This design was run with a modified .lib file in place of the original IHP SG13G2 PDK's. Gate delays, capacitances and power were changed (see the excerpt below), so these are not the results of the original IHP SG13G2. The PDK's .lef, .gds and wire RC files are unchanged.

$ cat src/rtl/part_pkg.sv
// Shared state encoding and default geometry for the part profile capture block.
package part_pkg;

    localparam int DEF_DATA_W   = 12;
    localparam int DEF_ADDR_W   = 10;
    localparam int DEF_END_MARK = 882;
    localparam int DEF_TOL      = 4;

    typedef enum logic [1:0] {
        ST_IDLE   = 2'd0,
        ST_SYNC   = 2'd1,
        ST_ACQ    = 2'd2,
        ST_FINISH = 2'd3
    } state_t;

endpackage

$ cat src/rtl/profile_cmp.sv
// Tolerance check of one captured sample against the stored reference word.
module profile_cmp
    import part_pkg::*;
#(
    parameter int DATA_W = DEF_DATA_W,
    parameter int TOL    = DEF_TOL
) (
    input  logic [DATA_W-1:0] sample,
    input  logic [DATA_W-1:0] ref_word,
    output logic              mismatch
);

    logic [DATA_W:0] a;
    logic [DATA_W:0] b;
    logic [DATA_W:0] diff;

    // One extra bit so the subtraction can never wrap.
    always_comb begin
        a        = {1'b0, sample};
        b        = {1'b0, ref_word};
        diff     = (a >= b) ? (a - b) : (b - a);
        mismatch = diff > (DATA_W + 1)'(TOL);
    end

endmodule

$ cat src/rtl/part_profile_capture.sv
// Learns a reference part profile from CCD scan lines and inspects later parts against it.
// Optional watchdog on missing samples: define PART_PROFILE_TIMEOUT_EN.
module part_profile_capture
    import part_pkg::*;
#(
    parameter int DATA_W   = DEF_DATA_W,
    parameter int ADDR_W   = DEF_ADDR_W,
    parameter int END_MARK = DEF_END_MARK,
    parameter int TOL      = DEF_TOL
`ifdef PART_PROFILE_TIMEOUT_EN
    ,
    parameter int TIMEOUT_CYC = 2**20
`endif
) (
    input  logic              clk,
    input  logic              rst_n,
    input  logic              start,
    input  logic              mode,
    input  logic              in_valid,
    input  logic [DATA_W-1:0] in_data,
    output logic              ccd_en,
    output logic [ADDR_W-1:0] mem_addr,
    output logic [DATA_W-1:0] mem_wdata,
    output logic              mem_wren,
    input  logic [DATA_W-1:0] mem_rdata,
    output logic              busy,
    output logic              done,
    output logic              pass,
    output logic              overflow,
    output logic [ADDR_W-1:0] ref_len,
    output logic [ADDR_W-1:0] err_cnt,
    output logic [1:0]        state_o
);

    localparam logic [DATA_W-1:0] END_WORD = DATA_W'(END_MARK);
    localparam logic [ADDR_W-1:0] ADDR_OVF = {ADDR_W{1'b1}} - ADDR_W'(1);

    state_t            state, state_nxt;
    logic              mode_r;
    logic [ADDR_W-1:0] addr;
    logic              ovf_r;
    logic [ADDR_W-1:0] err_r;
    logic [ADDR_W-1:0] ref_r;
    logic [DATA_W-1:0] sample_r;
    logic              cmp_pend;
    logic              pass_r;
    logic              mismatch;
    logic              is_end;
    logic              take;
    logic              ovf_hit;
    logic              timeout_hit;
    logic              pass_now;

    profile_cmp #(.DATA_W(DATA_W), .TOL(TOL)) u_cmp (
        .sample   (sample_r),
        .ref_word (mem_rdata),
        .mismatch (mismatch)
    );

`ifdef PART_PROFILE_TIMEOUT_EN
    logic [31:0] idle_cnt;

    always_ff @(posedge clk) begin
        if (!rst_n || in_valid || !(state == ST_SYNC || state == ST_ACQ))
            idle_cnt <= '0;
        else
            idle_cnt <= idle_cnt + 32'd1;
    end

    assign timeout_hit = (state == ST_SYNC || state == ST_ACQ) && !in_valid &&
                         (idle_cnt == 32'(TIMEOUT_CYC - 1));
`else
    assign timeout_hit = 1'b0;
`endif

    // A sample is taken when it is neither the line delimiter nor a blank (zero) reading.
    always_comb begin
        is_end  = in_valid && (in_data == END_WORD);
        take    = in_valid && !is_end && (in_data != '0) &&
                  (state == ST_SYNC || state == ST_ACQ);
        ovf_hit = take && (addr == ADDR_OVF);
    end

    always_comb begin
        state_nxt = state;
        unique case (state)
            ST_IDLE:   if (start) state_nxt = ST_SYNC;
            ST_SYNC: begin
                if (ovf_hit || timeout_hit)  state_nxt = ST_FINISH;
                else if (in_valid && !is_end) state_nxt = ST_ACQ;
            end
            ST_ACQ:    if (is_end || ovf_hit || timeout_hit) state_nxt = ST_FINISH;
            ST_FINISH: state_nxt = ST_IDLE;
        endcase
    end

    // The last compare may still be in flight during FINISH, so fold it into the verdict.
    always_comb begin
        pass_now  = mode_r && !ovf_r && (addr == ref_r) && (err_r == '0) &&
                    !(cmp_pend && mismatch);
        busy      = (state != ST_IDLE);
        ccd_en    = (state == ST_SYNC) || (state == ST_ACQ);
        done      = (state == ST_FINISH);
        state_o   = state;
        mem_addr  = addr;
        mem_wren  = take && !mode_r;
        mem_wdata = mem_wren ? in_data : '0;
        pass      = (state == ST_FINISH) ? pass_now : pass_r;
        overflow  = ovf_r;
        ref_len   = ref_r;
        err_cnt   = err_r;
    end

    always_ff @(posedge clk) begin
        if (!rst_n) begin
            state    <= ST_IDLE;
            mode_r   <= 1'b0;
            addr     <= '0;
            ovf_r    <= 1'b0;
            err_r    <= '0;
            ref_r    <= '0;
            sample_r <= '0;
            cmp_pend <= 1'b0;
            pass_r   <= 1'b0;
        end else begin
            state    <= state_nxt;
            cmp_pend <= take && mode_r;
            if (take) sample_r <= in_data;
            if (state == ST_IDLE && start) begin
                mode_r <= mode;
                addr   <= '0;
                ovf_r  <= 1'b0;
                err_r  <= '0;
                pass_r <= 1'b0;
            end else begin
                if (take) addr <= addr + ADDR_W'(1);
                if (ovf_hit || timeout_hit) ovf_r <= 1'b1;
                if (cmp_pend && mismatch && (err_r != {ADDR_W{1'b1}}))
                    err_r <= err_r + ADDR_W'(1);
                if (state == ST_FINISH) begin
                    pass_r <= pass_now;
                    if (!mode_r && !ovf_r) ref_r <= addr;
                end
            end
        end
    end

endmodule

$ cat config.mk
export PLATFORM = ihp-sg13g2
export DESIGN_NAME = part_profile_capture
export DESIGN_NICKNAME = d
export VERILOG_FILES = /design/src/rtl/part_pkg.sv /design/src/rtl/profile_cmp.sv /design/src/rtl/part_profile_capture.sv
export SDC_FILE = /design/constraint.sdc
export NUM_CORES = 1
export LEC_CHECK = 0
export ABC_CLOCK_PERIOD_IN_PS = 1900
export BUFFER_PORTS_ARGS = -buffer_cell sg13g2_buf_2
export CAP_MARGIN = 20
export CORE_MARGIN = 20
export CORE_UTILIZATION = 45
export DETAILED_ROUTE_END_ITERATION = 6
export GPL_ROUTABILITY_DRIVEN = 0
export GPL_TIMING_DRIVEN = 1
export HOLD_SLACK_MARGIN = 0.08
export LIB_FILES = /design/modified/sg13g2_stdcell_typ_1p20V_25C.lib
export PLACE_DENSITY = 0.69
export SETUP_SLACK_MARGIN = 0.5
export SYNTH_ARGS = -nofsm -noshare
export SYNTH_HDL_FRONTEND = slang
export SYNTH_SLANG_ARGS = --single-unit
$ cat constraint.sdc
create_clock -name clk -period 1.9 [get_ports clk]
set_clock_uncertainty 0.15 [all_clocks]
set_input_delay 0.19 -clock clk [delete_from_list [all_inputs] [get_ports clk]]
set_output_delay 0.19 -clock clk [all_outputs]
set_load 0.02 [all_outputs]
$ cat ihp-sg13g2_excerpts/config.mk
# Excerpt of ihp-sg13g2/config.mk
# The design's config.mk overrides what is set with ?=.
export DONT_USE_CELLS += \
sg13g2_lgcp_1 \
sg13g2_sighold \
sg13g2_slgcp_1 \
sg13g2_dfrbp_2
export MIN_ROUTING_LAYER    ?= Metal2
export MAX_ROUTING_LAYER    ?= Metal5
$ cat ihp-sg13g2_excerpts/tech.lef
# Excerpt of ihp-sg13g2/lef/sg13g2_tech.lef
LAYER Metal1
  TYPE ROUTING ;
  DIRECTION HORIZONTAL ;
  PITCH 0.42 ;
  WIDTH 0.16 ;
END Metal1
LAYER Metal2
  TYPE ROUTING ;
  DIRECTION VERTICAL ;
  PITCH 0.48 ;
  WIDTH 0.20 ;
END Metal2
LAYER Metal3
  TYPE ROUTING ;
  DIRECTION HORIZONTAL ;
  PITCH 0.42 ;
  WIDTH 0.20 ;
END Metal3
LAYER Metal4
  TYPE ROUTING ;
  DIRECTION VERTICAL ;
  PITCH 0.48 ;
  WIDTH 0.20 ;
END Metal4
LAYER Metal5
  TYPE ROUTING ;
  DIRECTION HORIZONTAL ;
  PITCH 0.42 ;
  WIDTH 0.20 ;
END Metal5
# Excerpt of ihp-sg13g2/lef/sg13g2_stdcell.lef
SITE CoreSite
  CLASS CORE ;
  SIZE 0.48 BY 3.78 ;
END CoreSite
$ cat ihp-sg13g2_excerpts/setRC.tcl
# Excerpt of ihp-sg13g2/setRC.tcl
# kohm/um and pF/um, for estimates until the routed wires are extracted.
set_layer_rc -layer Metal2 -resistance 2.53519E-03 -capacitance 1.69121E-04
set_layer_rc -layer Metal3 -resistance 1.54329E-03 -capacitance 1.82832E-04
set_layer_rc -layer Metal4 -resistance 6.31424E-04 -capacitance 1.66454E-04
set_layer_rc -layer Metal5 -resistance 6.84051E-04 -capacitance 8.57431E-05
set_wire_rc -signal -resistance 2.07259E-03 -capacitance 1.73072E-04
set_wire_rc -clock -resistance 2.48603E-03 -capacitance 1.44812E-04
$ cat ihp-sg13g2_excerpts/modified/cells.lib
/* Modified .lib (not the original IHP SG13G2 values) */
/* An excerpt, not the whole library; the values are the modified ones that the flow read. It holds,
   for a selection of cell families, the type with the most instances after synthesis (run 1). It
   also covers part of the worst setup path after layout (run 1). Some of that path's arcs have
   their delay table, with only the index points near the path's slews and loads. Where several
   tables fit an arc's edges, the slowest sets its delay; tables that set no delay on this path are
   left out. Further tables are examples, with their first few index points only. Other cells,
   attributes and tables are omitted. */
/* /design/modified/sg13g2_stdcell_typ_1p20V_25C.lib (modified) */
library (sg13g2_stdcell_typ_1p20V_25C) {
  delay_model : table_lookup;
  capacitive_load_unit (1,pf);
  leakage_power_unit : "1pW";
  time_unit : "1ns";
  voltage_unit : "1V";
  nom_voltage : 1.2;
  power_lut_template (POWER_7x7ds1) {
    variable_1 : input_transition_time;
    variable_2 : total_output_net_capacitance;
  }
  lu_table_template (TIMING_DELAY_7x7ds1) {
    variable_1 : input_net_transition;
    variable_2 : total_output_net_capacitance;
  }
  power_lut_template (passive_POWER_7x1ds1) {
    variable_1 : input_transition_time;
  }
  cell (sg13g2_a21o_1) {
    area : 12.7008;
    pin (X) {
      direction : "output";
      function : "((A1*A2)+B1)";
      timing () {
        related_pin : "A2";
        timing_sense : positive_unate;
        timing_type : combinational;
        when : "!B1";
        cell_rise (TIMING_DELAY_7x7ds1) {
          index_1 ("0.0186, 0.0966");
          index_2 ("0.001, 0.0234");
          values ( \
            "0.0482738, 0.0885085", \
            "0.0672093, 0.107686" \
          );
        }
      }
    }
    pin (A1) {
      direction : "input";
      capacitance : 0.0026904;
    }
    pin (A2) {
      direction : "input";
      capacitance : 0.00277927;
    }
    pin (B1) {
      direction : "input";
      capacitance : 0.00260531;
    }
  }
  cell (sg13g2_a21oi_1) {
    area : 9.072;
    cell_leakage_power : 104.174;
    pin (Y) {
      direction : "output";
      function : "!((A1*A2)+B1)";
      internal_power () {
        related_pin : "B1";
        rise_power (POWER_7x7ds1) {
          index_1 ("0.0186, 0.0966");
          index_2 ("0.001, 0.0234, 0.039");
          values ( \
            "0.00211659, 0.00253889, 0.00249994", \
            "0.00206049, 0.00230401, 0.00234934" \
          );
        }
      }
    }
    pin (A1) {
      direction : "input";
      capacitance : 0.00298378;
    }
    pin (A2) {
      direction : "input";
      capacitance : 0.003019;
    }
    pin (B1) {
      direction : "input";
      capacitance : 0.00284951;
    }
  }
  cell (sg13g2_and2_1) {
    area : 9.072;
    cell_leakage_power : 93.5748;
    pin (X) {
      direction : "output";
      function : "(A*B)";
    }
    pin (A) {
      direction : "input";
      capacitance : 0.00277139;
    }
    pin (B) {
      direction : "input";
      capacitance : 0.00276437;
    }
  }
  cell (sg13g2_and4_1) {
    area : 14.5152;
    pin (X) {
      direction : "output";
      function : "(A*B*C*D)";
      timing () {
        related_pin : "A";
        timing_sense : positive_unate;
        timing_type : combinational;
        cell_rise (TIMING_DELAY_7x7ds1) {
          index_1 ("0.0186, 0.0966");
          index_2 ("0.001, 0.0234");
          values ( \
            "0.0785103, 0.135688", \
            "0.0992634, 0.156915" \
          );
        }
      }
    }
    pin (A) {
      direction : "input";
      capacitance : 0.00258305;
    }
    pin (B) {
      direction : "input";
      capacitance : 0.00272041;
    }
    pin (C) {
      direction : "input";
      capacitance : 0.0027154;
    }
    pin (D) {
      direction : "input";
      capacitance : 0.00272407;
    }
  }
  cell (sg13g2_buf_1) {
    area : 7.2576;
    cell_leakage_power : 73.9124;
    pin (X) {
      direction : "output";
      function : "A";
    }
    pin (A) {
      direction : "input";
      capacitance : 0.00178808;
    }
  }
  cell (sg13g2_buf_2) {
    area : 9.072;
    pin (X) {
      direction : "output";
      function : "A";
      timing () {
        related_pin : "A";
        timing_sense : positive_unate;
        timing_type : combinational;
        cell_fall (TIMING_DELAY_7x7ds1) {
          index_1 ("0.0186, 0.0966");
          index_2 ("0.001, 0.0468, 0.078");
          values ( \
            "0.0463963, 0.0931517, 0.119857", \
            "0.0739698, 0.121713, 0.148483" \
          );
        }
      }
    }
    pin (A) {
      direction : "input";
      capacitance : 0.00206922;
    }
  }
  cell (sg13g2_dfrbpq_1) {
    area : 48.9888;
    cell_leakage_power : 413.518;
    pin (Q) {
      direction : "output";
      function : "IQ";
      timing () {
        related_pin : "CLK";
        timing_sense : non_unate;
        timing_type : rising_edge;
        cell_fall (TIMING_DELAY_7x7ds1) {
          index_1 ("0.0186, 0.0966");
          index_2 ("0.001, 0.0234");
          values ( \
            "0.121885, 0.165203", \
            "0.151596, 0.195014" \
          );
        }
      }
    }
    pin (CLK) {
      direction : "input";
      capacitance : 0.00232653;
      internal_power () {
        rise_power (passive_POWER_7x1ds1) {
          index_1 ("0.0186, 0.0966");
          values ( \
            "0.00927931, 0.00895482" \
          );
        }
      }
    }
    pin (D) {
      direction : "input";
      capacitance : 0.00119248;
    }
    pin (RESET_B) {
      direction : "input";
      capacitance : 0.00427279;
    }
    ff (IQ,IQN) {
      clear : "RESET_B'";
      clocked_on : "CLK";
      next_state : "D";
    }
  }
  cell (sg13g2_inv_1) {
    area : 5.4432;
    cell_leakage_power : 63.0032;
    pin (Y) {
      direction : "output";
      function : "!(A)";
      timing () {
        related_pin : "A";
        timing_sense : negative_unate;
        timing_type : combinational;
        cell_rise (TIMING_DELAY_7x7ds1) {
          index_1 ("0.0186, 0.0966, 0.174");
          index_2 ("0.001, 0.0234, 0.039");
          values ( \
            "0.0135727, 0.056032, 0.0845704", \
            "0.02629, 0.0840701, 0.113746", \
            "0.0326431, 0.10628, 0.139416" \
          );
        }
      }
    }
    pin (A) {
      direction : "input";
      capacitance : 0.00321154;
    }
  }
  cell (sg13g2_mux2_1) {
    area : 18.144;
    cell_leakage_power : 172.437;
    pin (X) {
      direction : "output";
      function : "(!S*A0)+(S*A1)";
      timing () {
        related_pin : "A0";
        timing_sense : positive_unate;
        timing_type : combinational;
        cell_rise (TIMING_DELAY_7x7ds1) {
          index_1 ("0.0186, 0.0966, 0.174");
          index_2 ("0.001, 0.0234");
          values ( \
            "0.0419918, 0.0795274", \
            "0.0608677, 0.0985802", \
            "0.0737127, 0.1119" \
          );
        }
      }
    }
    pin (A0) {
      direction : "input";
      capacitance : 0.00316983;
    }
    pin (A1) {
      direction : "input";
      capacitance : 0.00328846;
    }
    pin (S) {
      direction : "input";
      capacitance : 0.00575735;
    }
  }
  cell (sg13g2_nand2_1) {
    area : 7.2576;
    cell_leakage_power : 77.1833;
    pin (Y) {
      direction : "output";
      function : "!(A*B)";
      timing () {
        related_pin : "A";
        timing_sense : negative_unate;
        timing_type : combinational;
        cell_rise (TIMING_DELAY_7x7ds1) {
          index_1 ("0.0186, 0.0966");
          index_2 ("0.001, 0.0234");
          values ( \
            "0.0134036, 0.0512476", \
            "0.0257863, 0.0764127" \
          );
        }
      }
      internal_power () {
        related_pin : "B";
        rise_power (POWER_7x7ds1) {
          index_1 ("0.0186, 0.0966");
          index_2 ("0.001, 0.0234");
          values ( \
            "0.0022826, 0.00245524", \
            "0.00210409, 0.00229595" \
          );
        }
      }
    }
    pin (A) {
      direction : "input";
      capacitance : 0.00251076;
    }
    pin (B) {
      direction : "input";
      capacitance : 0.00259096;
    }
  }
  cell (sg13g2_nor2_1) {
    area : 7.2576;
    cell_leakage_power : 80.4358;
    pin (Y) {
      direction : "output";
      function : "!(A+B)";
    }
    pin (A) {
      direction : "input";
      capacitance : 0.00282783;
    }
    pin (B) {
      direction : "input";
      capacitance : 0.00271473;
    }
  }
  cell (sg13g2_nor4_2) {
    area : 21.7728;
    pin (Y) {
      direction : "output";
      function : "!(A+B+C+D)";
      timing () {
        related_pin : "C";
        timing_sense : negative_unate;
        timing_type : combinational;
        cell_fall (TIMING_DELAY_7x7ds1) {
          index_1 ("0.0186, 0.0966");
          index_2 ("0.001, 0.0468");
          values ( \
            "0.0280991, 0.0819422", \
            "0.0575268, 0.129975" \
          );
        }
      }
    }
    pin (A) {
      direction : "input";
      capacitance : 0.00535576;
    }
    pin (B) {
      direction : "input";
      capacitance : 0.00531696;
    }
    pin (C) {
      direction : "input";
      capacitance : 0.00527502;
    }
    pin (D) {
      direction : "input";
      capacitance : 0.00514659;
    }
  }
  cell (sg13g2_o21ai_1) {
    area : 9.072;
    cell_leakage_power : 116.509;
    pin (Y) {
      direction : "output";
      function : "!((A1+A2)*B1)";
      timing () {
        related_pin : "A2";
        timing_sense : negative_unate;
        timing_type : combinational;
        cell_rise (TIMING_DELAY_7x7ds1) {
          index_1 ("0.0186, 0.0966");
          index_2 ("0.001, 0.0234, 0.039");
          values ( \
            "0.0438629, 0.162273, 0.242802", \
            "0.065923, 0.188994, 0.269787" \
          );
        }
      }
    }
    pin (A1) {
      direction : "input";
      capacitance : 0.00276467;
    }
    pin (A2) {
      direction : "input";
      capacitance : 0.00273929;
    }
    pin (B1) {
      direction : "input";
      capacitance : 0.0026319;
    }
  }
  cell (sg13g2_or3_1) {
    area : 12.7008;
    cell_leakage_power : 78.0307;
    pin (X) {
      direction : "output";
      function : "(A+B+C)";
      timing () {
        related_pin : "A";
        timing_sense : positive_unate;
        timing_type : combinational;
        cell_rise (TIMING_DELAY_7x7ds1) {
          index_1 ("0.0186, 0.0966");
          index_2 ("0.001, 0.0234, 0.039");
          values ( \
            "0.0490629, 0.10047, 0.133689", \
            "0.0801359, 0.131843, 0.165032" \
          );
        }
      }
    }
    pin (A) {
      direction : "input";
      capacitance : 0.0028796;
    }
    pin (B) {
      direction : "input";
      capacitance : 0.00280567;
    }
    pin (C) {
      direction : "input";
      capacitance : 0.00266742;
    }
  }
  cell (sg13g2_tiehi) {
    area : 7.2576;
    cell_leakage_power : 42.9689;
    pin (L_HI) {
      direction : "output";
      function : "1";
    }
  }
  cell (sg13g2_xnor2_1) {
    area : 14.5152;
    cell_leakage_power : 153.866;
    pin (Y) {
      direction : "output";
      function : "!(A^B)";
      timing () {
        related_pin : "B";
        timing_sense : positive_unate;
        timing_type : combinational;
        when : "A";
        cell_rise (TIMING_DELAY_7x7ds1) {
          index_1 ("0.0966, 0.174");
          index_2 ("0.001, 0.0234");
          values ( \
            "0.0601986, 0.101197", \
            "0.0730074, 0.114542" \
          );
        }
      }
    }
    pin (A) {
      direction : "input";
      capacitance : 0.00517205;
    }
    pin (B) {
      direction : "input";
      capacitance : 0.00468125;
    }
  }
}
# results with the modified .lib
* Cells and area after synthesis (run 1), for the excerpt's cell types
Cells by type:
- dfrbpq_1 | number 48, total area 2351.5 µm²
- nand2_1 | number 48, total area 348.4 µm²
- a21oi_1 | number 43, total area 390.1 µm²
- nor2_1 | number 42, total area 304.8 µm²
- and2_1 | number 36, total area 326.6 µm²
- o21ai_1 | number 36, total area 326.6 µm²
- buf_1 | number 31, total area 225.0 µm²
- xnor2_1 | number 19, total area 275.8 µm²
- inv_1 | number 19, total area 103.4 µm²
- mux2_1 | number 15, total area 272.2 µm²
- a21o_1 | number 12, total area 152.4 µm²
- nor4_2 | number 6, total area 130.6 µm²
- and4_1 | number 6, total area 87.1 µm²
- or3_1 | number 3, total area 38.1 µm²
- buf_2 | number 3, total area 27.2 µm²
- tiehi | number 1, total area 7.3 µm²
- types not in the excerpt (19) | number 152, total area 1745.3 µm²
- all cells | number 520, total area 7112.3 µm²

* Cell delays on the worst setup path of the routed design (run 1)
With extracted wires. A load is pins plus wire; the timer also models wire resistance, so a delay can differ from the table's value at that load.
Launch: path type register to output, clock arrival at the launching flip-flop 0.1594 ns
Arcs:
- dfrbpq_1 | arc CLK->Q, edges rise->fall, wire delay to the input 0.0000 ns, input transition 0.0303 ns, load capacitance 0.0088 pF, arc delay 0.1414 ns
- buf_1 | arc A->X, edges fall->fall, wire delay to the input 0.0000 ns, input transition 0.0283 ns, load capacitance 0.0115 pF, arc delay 0.0627 ns
- nor2b_2 | arc A->Y, edges fall->rise, wire delay to the input 0.0002 ns, input transition 0.0336 ns, load capacitance 0.0140 pF, arc delay 0.0755 ns
- a21o_1 | arc A2->X, edges rise->rise, wire delay to the input 0.0002 ns, input transition 0.0760 ns, load capacitance 0.0111 pF, arc delay 0.0804 ns
- a221oi_1 | arc A1->Y, edges rise->fall, wire delay to the input 0.0001 ns, input transition 0.0332 ns, load capacitance 0.0032 pF, arc delay 0.0387 ns
- buf_2 | arc A->X, edges fall->fall, wire delay to the input 0.0000 ns, input transition 0.0406 ns, load capacitance 0.0186 pF, arc delay 0.0721 ns
- a221oi_1 | arc B2->Y, edges fall->rise, wire delay to the input 0.0004 ns, input transition 0.0310 ns, load capacitance 0.0103 pF, arc delay 0.1112 ns
- buf_2 | arc A->X, edges rise->rise, wire delay to the input 0.0001 ns, input transition 0.1083 ns, load capacitance 0.0134 pF, arc delay 0.0885 ns
- nor4_2 | arc C->Y, edges rise->fall, wire delay to the input 0.0003 ns, input transition 0.0311 ns, load capacitance 0.0064 pF, arc delay 0.0395 ns
- nor4_2 | arc C->Y, edges fall->rise, wire delay to the input 0.0001 ns, input transition 0.0641 ns, load capacitance 0.0057 pF, arc delay 0.1364 ns
- xnor2_1 | arc B->Y, edges rise->rise, wire delay to the input 0.0000 ns, input transition 0.1139 ns, load capacitance 0.0085 pF, arc delay 0.0768 ns
- and4_1 | arc A->X, edges rise->rise, wire delay to the input 0.0001 ns, input transition 0.0648 ns, load capacitance 0.0156 pF, arc delay 0.1281 ns
- a21oi_2 | arc A1->Y, edges rise->fall, wire delay to the input 0.0004 ns, input transition 0.0596 ns, load capacitance 0.0078 pF, arc delay 0.0376 ns
- o21ai_1 | arc A2->Y, edges fall->rise, wire delay to the input 0.0001 ns, input transition 0.0273 ns, load capacitance 0.0034 pF, arc delay 0.0592 ns
- buf_2 | arc A->X, edges rise->rise, wire delay to the input 0.0000 ns, input transition 0.0554 ns, load capacitance 0.0266 pF, arc delay 0.0856 ns
End of the path: arrival time 1.3960 ns, required time 1.5600 ns, slack 0.1640 ns

# results with the modified .lib
==> results_dict.tcl, run 1 <==
set metrics [dict create \
    status "finished, final reports clean" \
    yosysTopAreaCell "dfrbpq_1" \
    ys_seq_elements 48 \
    io_pins 79 \
    drv_fanout 0 \
    grt_pass1_vias 3923 \
    clockRootBuffer "buf_4" \
    taps 0 \
    post-route-period-util_pct 91.4 \
    tritoncts "built" \
    antenna_found_initial 0 \
    final_cells 689 \
    diodes 0 \
    hold_path_class "register to register" \
    synth_commonest_cells "dfrbpq_1, nand2_1, a21oi_1, nor2_1" \
    reg2reg_slack_ns 0.34 \
    drt_first_iter_violations 210 \
    core_area_sq_mm 0.0152 \
    synthTopCellsByArea "dfrbpq_1, a21oi_1, nand2_1" \
    die_h_microns 166 \
    die_width_microns 166 \
    ir_worst_vdd_mv 2.64 \
    drc 0 \
    final_nets 720 \
    relSlewSlack_pct 88.5 \
    synthFlopType "dfrbpq_1" \
    mappedNetlistArea_sq_mm 0.00711 \
    ctsHtreeMaxLevel 3 \
    crit_path_start_kind "register" \
    drtAntennaViolNets 0 \
    start_util_pct 46.9 \
    hold_path_depth 2 \
    cts_made_buffers 9 \
    cap_viol_max_count 0 \
    r2r_start "sample_r[0]" \
    slew_violations 0 \
    finalHoldViolCount 0 \
    fin_ws_ns 0.164 \
    end_kind "output port" \
    avgSynthCellArea_sq_um 13.7 \
    worstSetupPathType "register to output port" \
    seq_area_frac_synth_pct 33.1 \
    track_usage_pct 7.53 \
    vias 4010 \
    synth_top_area_share_pct 33.1 \
    gr-total-overflow 0 \
    yosys_warnings 1 \
    r2r-end "err_cnt[2]" \
    hpwl_mm 12.2 \
    drive_gt1_share_pct 22.4 \
    rr_worst_depth 16 \
    placed_cells 626 \
    dr.pass1.iters 4 \
    p_per_area_mw_per_mm2 226 \
    placementRows 32 \
    grt_start_max_net_pins 9 \
    min_to "ref_len[8]" \
    holdWs_ns 0.0765 \
    area_growth_pct 24.8 \
    setup_viol 0 \
    crit_fanout 4 \
    grt_pass1_wl_mm 24.5 \
    worst_pin_slew_ns 0.287 \
    cp.required_ns 1.56 \
    path_clk_slew_ns 0.03 \
    drt-total-wl_mm 16.1 \
    setup_tns_ns 0 \
    p_leak_nw 325 \
    vias_per_cell 5.82 \
    cts_sinks 48 \
    portBuffers 78 \
    finalCriticalPeriod_ns 1.74 \
    syn_inst 520 \
    power_mw 2.00 \
    arrival_ns 1.40 \
    rsz0062_at_grt "true" \
    clock_latency_ns 0.16 \
    die_area_sq_mm 0.0275 \
    wire_per_inst_microns 23.3 \
    synth_cell_type_count 35 \
    max_freq_mhz 576 \
    cts.path.max_buffers 2 \
    min_from "ref_len[8]" \
    pre_cts_ws_ns 0.110 \
]
## where the power goes
group	internal (mW)	total, mW	switching (mW)
combinational	0.206	0.469	0.263
clock	0.138	0.334	0.196
sequential	1.18	1.20	0.0225
## metal layers
metal,wire (microns),vias up,global-route usage (%)
Metal5,6,-,0
Metal2,8520,1797,19.0
Metal4,580,2,0
Metal1,-,2093,-
Metal3,6950,118,11.9
## per-stage QoR
stage | utilization, % | instance area, sq um
floorplan | - | 7470
global placement | 52.0 | 7880
detailed placement | 52.0 | 7880
CTS | 56.1 | 8500
global route | 58.6 | 8880
finish | 58.6 | 8880
## worst max-delay path, stage by stage, from the launching register on
cell and delay (ns):
dfrbpq_1 0.14, buf_1 0.06, nor2b_2 0.08, a21o_1 0.08
a221oi_1 0.04, buf_2 0.07, a221oi_1 0.11, buf_2 0.09
nor4_2 0.04, nor4_2 0.14, xnor2_1 0.08, and4_1 0.13
a21oi_2 0.04, o21ai_1 0.06, buf_2 0.09
## placed cells by master, fill, tap and decap left out, types with 2 or more instances in the layout
cell and count:
nand3b_1 2, dlygate4sd3_1 21, a21oi_2 12, and4_1 6, nor4_1 6, dfrbpq_2 6, and3_1 6, a21oi_1 32
xor2_1 15, nand2b_1 28, nor2_1 39, a22oi_1 4, nor2b_2 10, and2_1 36, or2_1 2, nor3_1 6
nor3_2 6, a221oi_1 9, buf_1 45, inv_1 18, nand3_1 17, or4_1 2, nand2_1 48, nand4_1 12
buf_8 2, buf_2 90, o21ai_1 36, buf_4 9, tiehi 48, nor2b_1 7, nor2_2 3, nor4_2 10
xnor2_1 19, or3_1 3, a21o_1 11, dfrbpq_1 42, mux2_1 15
## worst max-delay path by stage
stage | from | to | slack, ns
detailed placement | mem_rdata[6] | err_cnt[1] | 0.11
global placement | mem_rdata[1] | err_cnt[2] | 0.12
global route | sample_r[10] | pass | 0.05
finish | sample_r[0] | pass | 0.16
CTS | sample_r[1] | pass | 0.10
floorplan | mem_rdata[1] | pass | 0.18
## logic make-up (layout without fill, tap and decap cells)
group | after synthesis | count (layout) | share of synthesized area [%]
AOI/OAI and AO/OA | 105 | 105 | 14.9
xor gates and xnor gates | 34 | 34 | 6.94
buffers and inverters | 65 | 187 | 8.34
DFF | 48 | 48 | 33.1
muxes | 15 | 15 | 3.83
other | 1 | 48 | 0.102
and+or+nand+nor | 252 | 252 | 32.9
## cell type report
cell class	count	area [sq um]
sequential	48	2360
timing repair buffer	159	1580
tie	48	348
clock buffer	9	131
multi-input combinational	406	4350
inverter	19	105
fill	872	6270
## flip-flops by register name (all words and copies together), names as in the netlist
signal / count
sample_r: 12
ref_len: 10
pass_r: 1
cmp_pend: 1
mode_r: 1
overflow: 1
mem_addr: 10
state_o: 2
err_cnt: 10
## what timing repair did
item	CTS	global route
pin swaps	9	24
hold buffers	21	0
endpoints found under the setup margin	19	12
gates resized for setup	11	42
setup buffers	12	21
endpoints found under the hold margin	18	0
Power figures use the tool's default switching activity.
==> run 2: changes to the inputs <==
SETUP_SLACK_MARGIN = 0.05   (was 0.5)
# results with the modified .lib
==> results_dict.tcl, run 2 (synthesis results as in run 1) <==
set metrics [dict create \
    p_leak_nw 334 \
    reg2reg_slack_ns 0.27 \
    drive_gt1_share_pct 18.9 \
    cp.required_ns 1.56 \
    p_per_area_mw_per_mm2 229 \
    ctsHtreeMaxLevel 3 \
    status "finished, final reports clean" \
    relSlewSlack_pct 82.9 \
    worst-path-buf-inv 1 \
    postLayoutCellArea_sq_mm 0.00862 \
    rsz0062_at_grt "false" \
    cts.path.max_buffers 2 \
    post-route-period-util_pct 92.6 \
    finalCriticalPeriod_ns 1.76 \
    drt_first_iter_violations 212 \
    final_nets 708 \
    arrival_ns 1.42 \
    track_usage_pct 7.58 \
    vias_per_cell 5.80 \
    io_pins 79 \
    end_kind "output port" \
    die_width_microns 166 \
    placed_cells 626 \
    drtAntennaViolNets 0 \
    portBuffers 78 \
    layout_common_cells "buf_2, nand2_1, tiehi, buf_1, a21oi_1" \
    cts_made_buffers 9 \
    regArea_sq_mm 0.00236 \
    largest_reg_flops 12 \
    gr-total-overflow 0 \
    vias 3924 \
    die_area_sq_mm 0.0275 \
    grt_start_max_net_pins 9 \
    drt-total-wl_mm 16.0 \
    diodes 0 \
    placementRows 32 \
    crit_path_start_kind "register" \
    rr_worst_depth 12 \
    finalHoldViolCount 0 \
    antenna_found_initial 0 \
    max_freq_mhz 568 \
    postLayoutCoreUtil_pct 56.9 \
    final_cells 677 \
    area_growth_pct 21.2 \
    worstSetupPathType "register to output port" \
    min_from "err_cnt[9]" \
    multi_input_area_sq_mm 0.00426 \
    hold_path_class "register to register" \
    crit_slowest_cell "dfrbpq_1" \
    start_util_pct 46.9 \
    setup_tns_ns 0 \
    critPathTopFamily "simple AND/OR/NAND/NOR gates" \
    drc 0 \
    top_register "sample_r" \
    tritoncts "built" \
    taps 0 \
    grt_pass1_vias 3843 \
    dr.pass1.iters 4 \
    fillers 883 \
    path_clk_slew_ns 0.03 \
    core_area_sq_mm 0.0152 \
    grt_pass1_wl_mm 24.6 \
    final_common_cell "buf_2" \
    r2r-end "err_cnt[5]" \
    r2r_start "sample_r[10]" \
    slew_violations 0 \
    slowest_delay_ns 0.17 \
    worst_pin_slew_ns 0.428 \
    dpl-instance-area_sq_mm 0.00787 \
    cap_viol_max_count 0 \
    crit_fanout 4 \
    cts_sinks 48 \
    hpwl_mm 12.6 \
    clock_latency_ns 0.16 \
    drv_fanout 0 \
    setup_viol 0 \
    power_mw 1.98 \
    hold_path_depth 2 \
    min_to "err_cnt[9]" \
    die_h_microns 166 \
    path_cells "nor2b_2 > nor3_2 > nor3_2 > a21o_2 > nor4_2 > nor4_2 > xnor2_1 > and4_1 > a21oi_1 > o21ai_1 > buf_2" \
    wire_per_inst_microns 23.6 \
    ir_worst_vdd_mv 2.02 \
    clockRootBuffer "buf_4" \
]
==> run 2: cell types whose count changed in the layout (fill, tap and decap cells not counted), sizes merged <==
cell,delta
dlygate4sd3,+1
buf,-13
==> run 2: area by class of cell <==
type,count,share of cell area [%]
tie,48,4.04
sequential,48,27.4
inverter,19,1.22
clock buffer,9,1.51
multi-input combinational,406,49.4
timing repair buffer,147,16.4
==> run 2: worst max-delay path by stage <==
stage	startpoint	end	slack (ns)	cells past startpoint
2_1_floorplan	mem_rdata[1]	pass	0.17	11
5_1_grt	sample_r[1]	pass	0.03	12
6_report	sample_r[10]	pass	0.14	11
3_5_place_dp	mem_rdata[1]	err_cnt[5]	0.08	13
4_1_cts	sample_r[5]	pass	0.06	11
3_3_place_gp	mem_rdata[1]	err_cnt[1]	0.13	13
==> run 2: where the power goes <==
group / internal (mW) / switching, mW
Combinational: 0.191 / 0.257
Clock: 0.138 / 0.192
Sequential: 1.18 / 0.0234
==> run 2: worst min-delay path, delay by kind of cell, from the launching register on <==
| kind | cells | cell delay, ns |
|---|---|---|
| DFF | 1 | 0.15 |
| AOI/OAI and AO/OA | 1 | 0.03 |
| and+or+nand+nor | 1 | 0.02 |
==> run 2: repair_timing <==
item                                    CTS  global route
gates resized for setup                   1            26
hold buffers                             22             0
endpoints found under the hold margin    25             0
pin swaps                                 1            13
endpoints found under the setup margin    1             2
setup buffers                             2            18
==> run 2: per-stage QoR <==
step / hold slack, ns / setup WS, ns
global placement: 0.0638 / 0.128
floorplan: 0.0638 / 0.168
global route: 0.0904 / 0.0349
detailed placement: 0.0682 / 0.0834
finish: 0.0782 / 0.141
CTS: 0.0810 / 0.0577
==> run 2: routing by layer <==
layer   up-vias  wire length, microns  GRT usage (%)
Metal1     2079                     -              -
Metal4        4                   484              0
Metal3       99                  6800           11.4
Metal5        -                    34              0
Metal2     1742                  8680           19.9
==> run 3: changes to the inputs <==
MAX_ROUTING_LAYER = Metal4   (was unset)
# results with the modified .lib
==> results_dict.tcl, run 3 (synthesis results as in run 1) <==
set metrics [dict create \
    status "finished, final reports clean" \
    finalCriticalPeriod_ns 1.75 \
    holdWs_ns 0.0786 \
    dpl-instance-area_sq_mm 0.00787 \
    postLayoutCellArea_sq_mm 0.00862 \
    io_pins 79 \
    dr.pass1.iters 4 \
    path_clk_slew_ns 0.03 \
    hold_path_class "register to register" \
    crit_path_start_kind "register" \
    pre_cts_ws_ns 0.0834 \
    metal2_length_mm 8.68 \
    grt_pass1_vias 3862 \
    clockRootBuffer "buf_4" \
    grt_start_max_net_pins 9 \
    core_area_sq_mm 0.0152 \
    slew_violations 0 \
    max_freq_mhz 570 \
    gr-total-overflow 0 \
    relSlewSlack_pct 82.9 \
    r2r_start "sample_r[1]" \
    vias_per_cell 5.75 \
    postLayoutCoreUtil_pct 56.9 \
    final_common_cell "buf_2" \
    setup_tns_ns 0 \
    cp.required_ns 1.56 \
    tritoncts "built" \
    layout_common_cells "buf_2, nand2_1, tiehi, buf_1, a21oi_1" \
    setup_viol 0 \
    p_per_area_mw_per_mm2 229 \
    worst_pin_slew_ns 0.428 \
    reg2reg_slack_ns 0.28 \
    wire_per_inst_microns 23.6 \
    die_area_sq_mm 0.0275 \
    fin_ws_ns 0.147 \
    r2r-end "err_cnt[5]" \
    route.metal4.wl_microns 471 \
    antenna_found_initial 0 \
    cts_sinks 48 \
    drt_first_iter_violations 242 \
    largest_reg_flops 12 \
    hpwl_mm 12.6 \
    hold_path_depth 2 \
    rsz0062_at_grt "false" \
    crit_fanout 4 \
    drtAntennaViolNets 0 \
    area_growth_pct 21.2 \
    taps 0 \
    drc 0 \
    die_h_microns 166 \
    arrival_ns 1.41 \
    start_util_pct 46.9 \
    vias 3891 \
    cts_made_buffers 9 \
    track_usage_pct 10.5 \
    finalHoldViolCount 0 \
    final_nets 708 \
    placementRows 32 \
    post-route-period-util_pct 92.3 \
    ir_worst_vdd_mv 2.01 \
    drt-total-wl_mm 16.0 \
    die_width_microns 166 \
    portBuffers 78 \
    drive_gt1_share_pct 18.9 \
    min_to "ref_len[5]" \
    p_leak_nw 334 \
    ctsHtreeMaxLevel 3 \
    diodes 0 \
    end_kind "output port" \
    cts.path.max_buffers 2 \
    rr_worst_depth 13 \
    metal3_length_mm 6.81 \
    drv_fanout 0 \
    fillers 883 \
    worstSetupPathType "register to output port" \
    grt_pass1_wl_mm 24.6 \
    cap_viol_max_count 0 \
    clock_latency_ns 0.16 \
    min_from "ref_len[5]" \
    crit_path_start "sample_r[1]" \
    top_register "sample_r" \
]
## run 3: cell counts in the layout (fill, tap and decap cells not counted)
Identical to the previous run, type by type.
## run 3: how the worst max path moves through the flow
stage / end / slack, ns / depth (start not counted)
2_1_floorplan: pass / 0.17 / 11
3_3_place_gp: err_cnt[1] / 0.13 / 13
3_5_place_dp: err_cnt[5] / 0.08 / 13
4_1_cts: pass / 0.06 / 11
5_1_grt: pass / 0.04 / 12
6_report: pass / 0.15 / 12
## run 3: critical path: stages, from the launching register on
cell and delay (ns):
dfrbpq_2 0.16, nor2b_2 0.05, nor4_2 0.12, buf_2 0.10
nor4_2 0.05, nor4_2 0.19, nor4_2 0.08, nor4_2 0.11
xnor2_1 0.09, and4_1 0.11, a21oi_1 0.05, o21ai_1 0.07
buf_2 0.09
## run 3: area by class of cell
| type | instances | area, sq um | area share (%) |
|---|---|---|---|
| Multi-Input combinational cell | 406 | 4260 | 49.4 |
| Timing Repair Buffer | 147 | 1410 | 16.4 |
| Inverter | 19 | 105 | 1.22 |
| Clock buffer | 9 | 131 | 1.51 |
| Sequential cell | 48 | 2360 | 27.4 |
| Tie cell | 48 | 348 | 4.04 |
## run 3: metrics by stage
stage               instances  total power [mW]
floorplan                 567              1.51
global placement          626              1.59
detailed placement        626              1.60
CTS                       659              1.95
global route              677              2.07
finish                    677              1.98
## run 3: timing repair
action	4_1_cts	5_1_grt
pin swaps	1	13
hold buffers	22	0
setup buffers	2	18
endpoints found under the hold margin	25	0
gates resized for setup	1	26
endpoints found under the setup margin	1	1
## run 3: per-layer routing
metal,part of all wire (%),up-vias,global-route usage [%]
Metal1,-,2079,-
Metal5,0,-,-
Metal3,43,81,11.4
Metal2,54,1731,19.9
Metal4,3.0,0,0
## run 3: power by group
| part | internal, mW | switching [mW] | total (mW) |
|---|---|---|---|
| combinational | 0.191 | 0.257 | 0.448 |
| sequential | 1.18 | 0.0233 | 1.20 |
| clock | 0.138 | 0.189 | 0.327 |
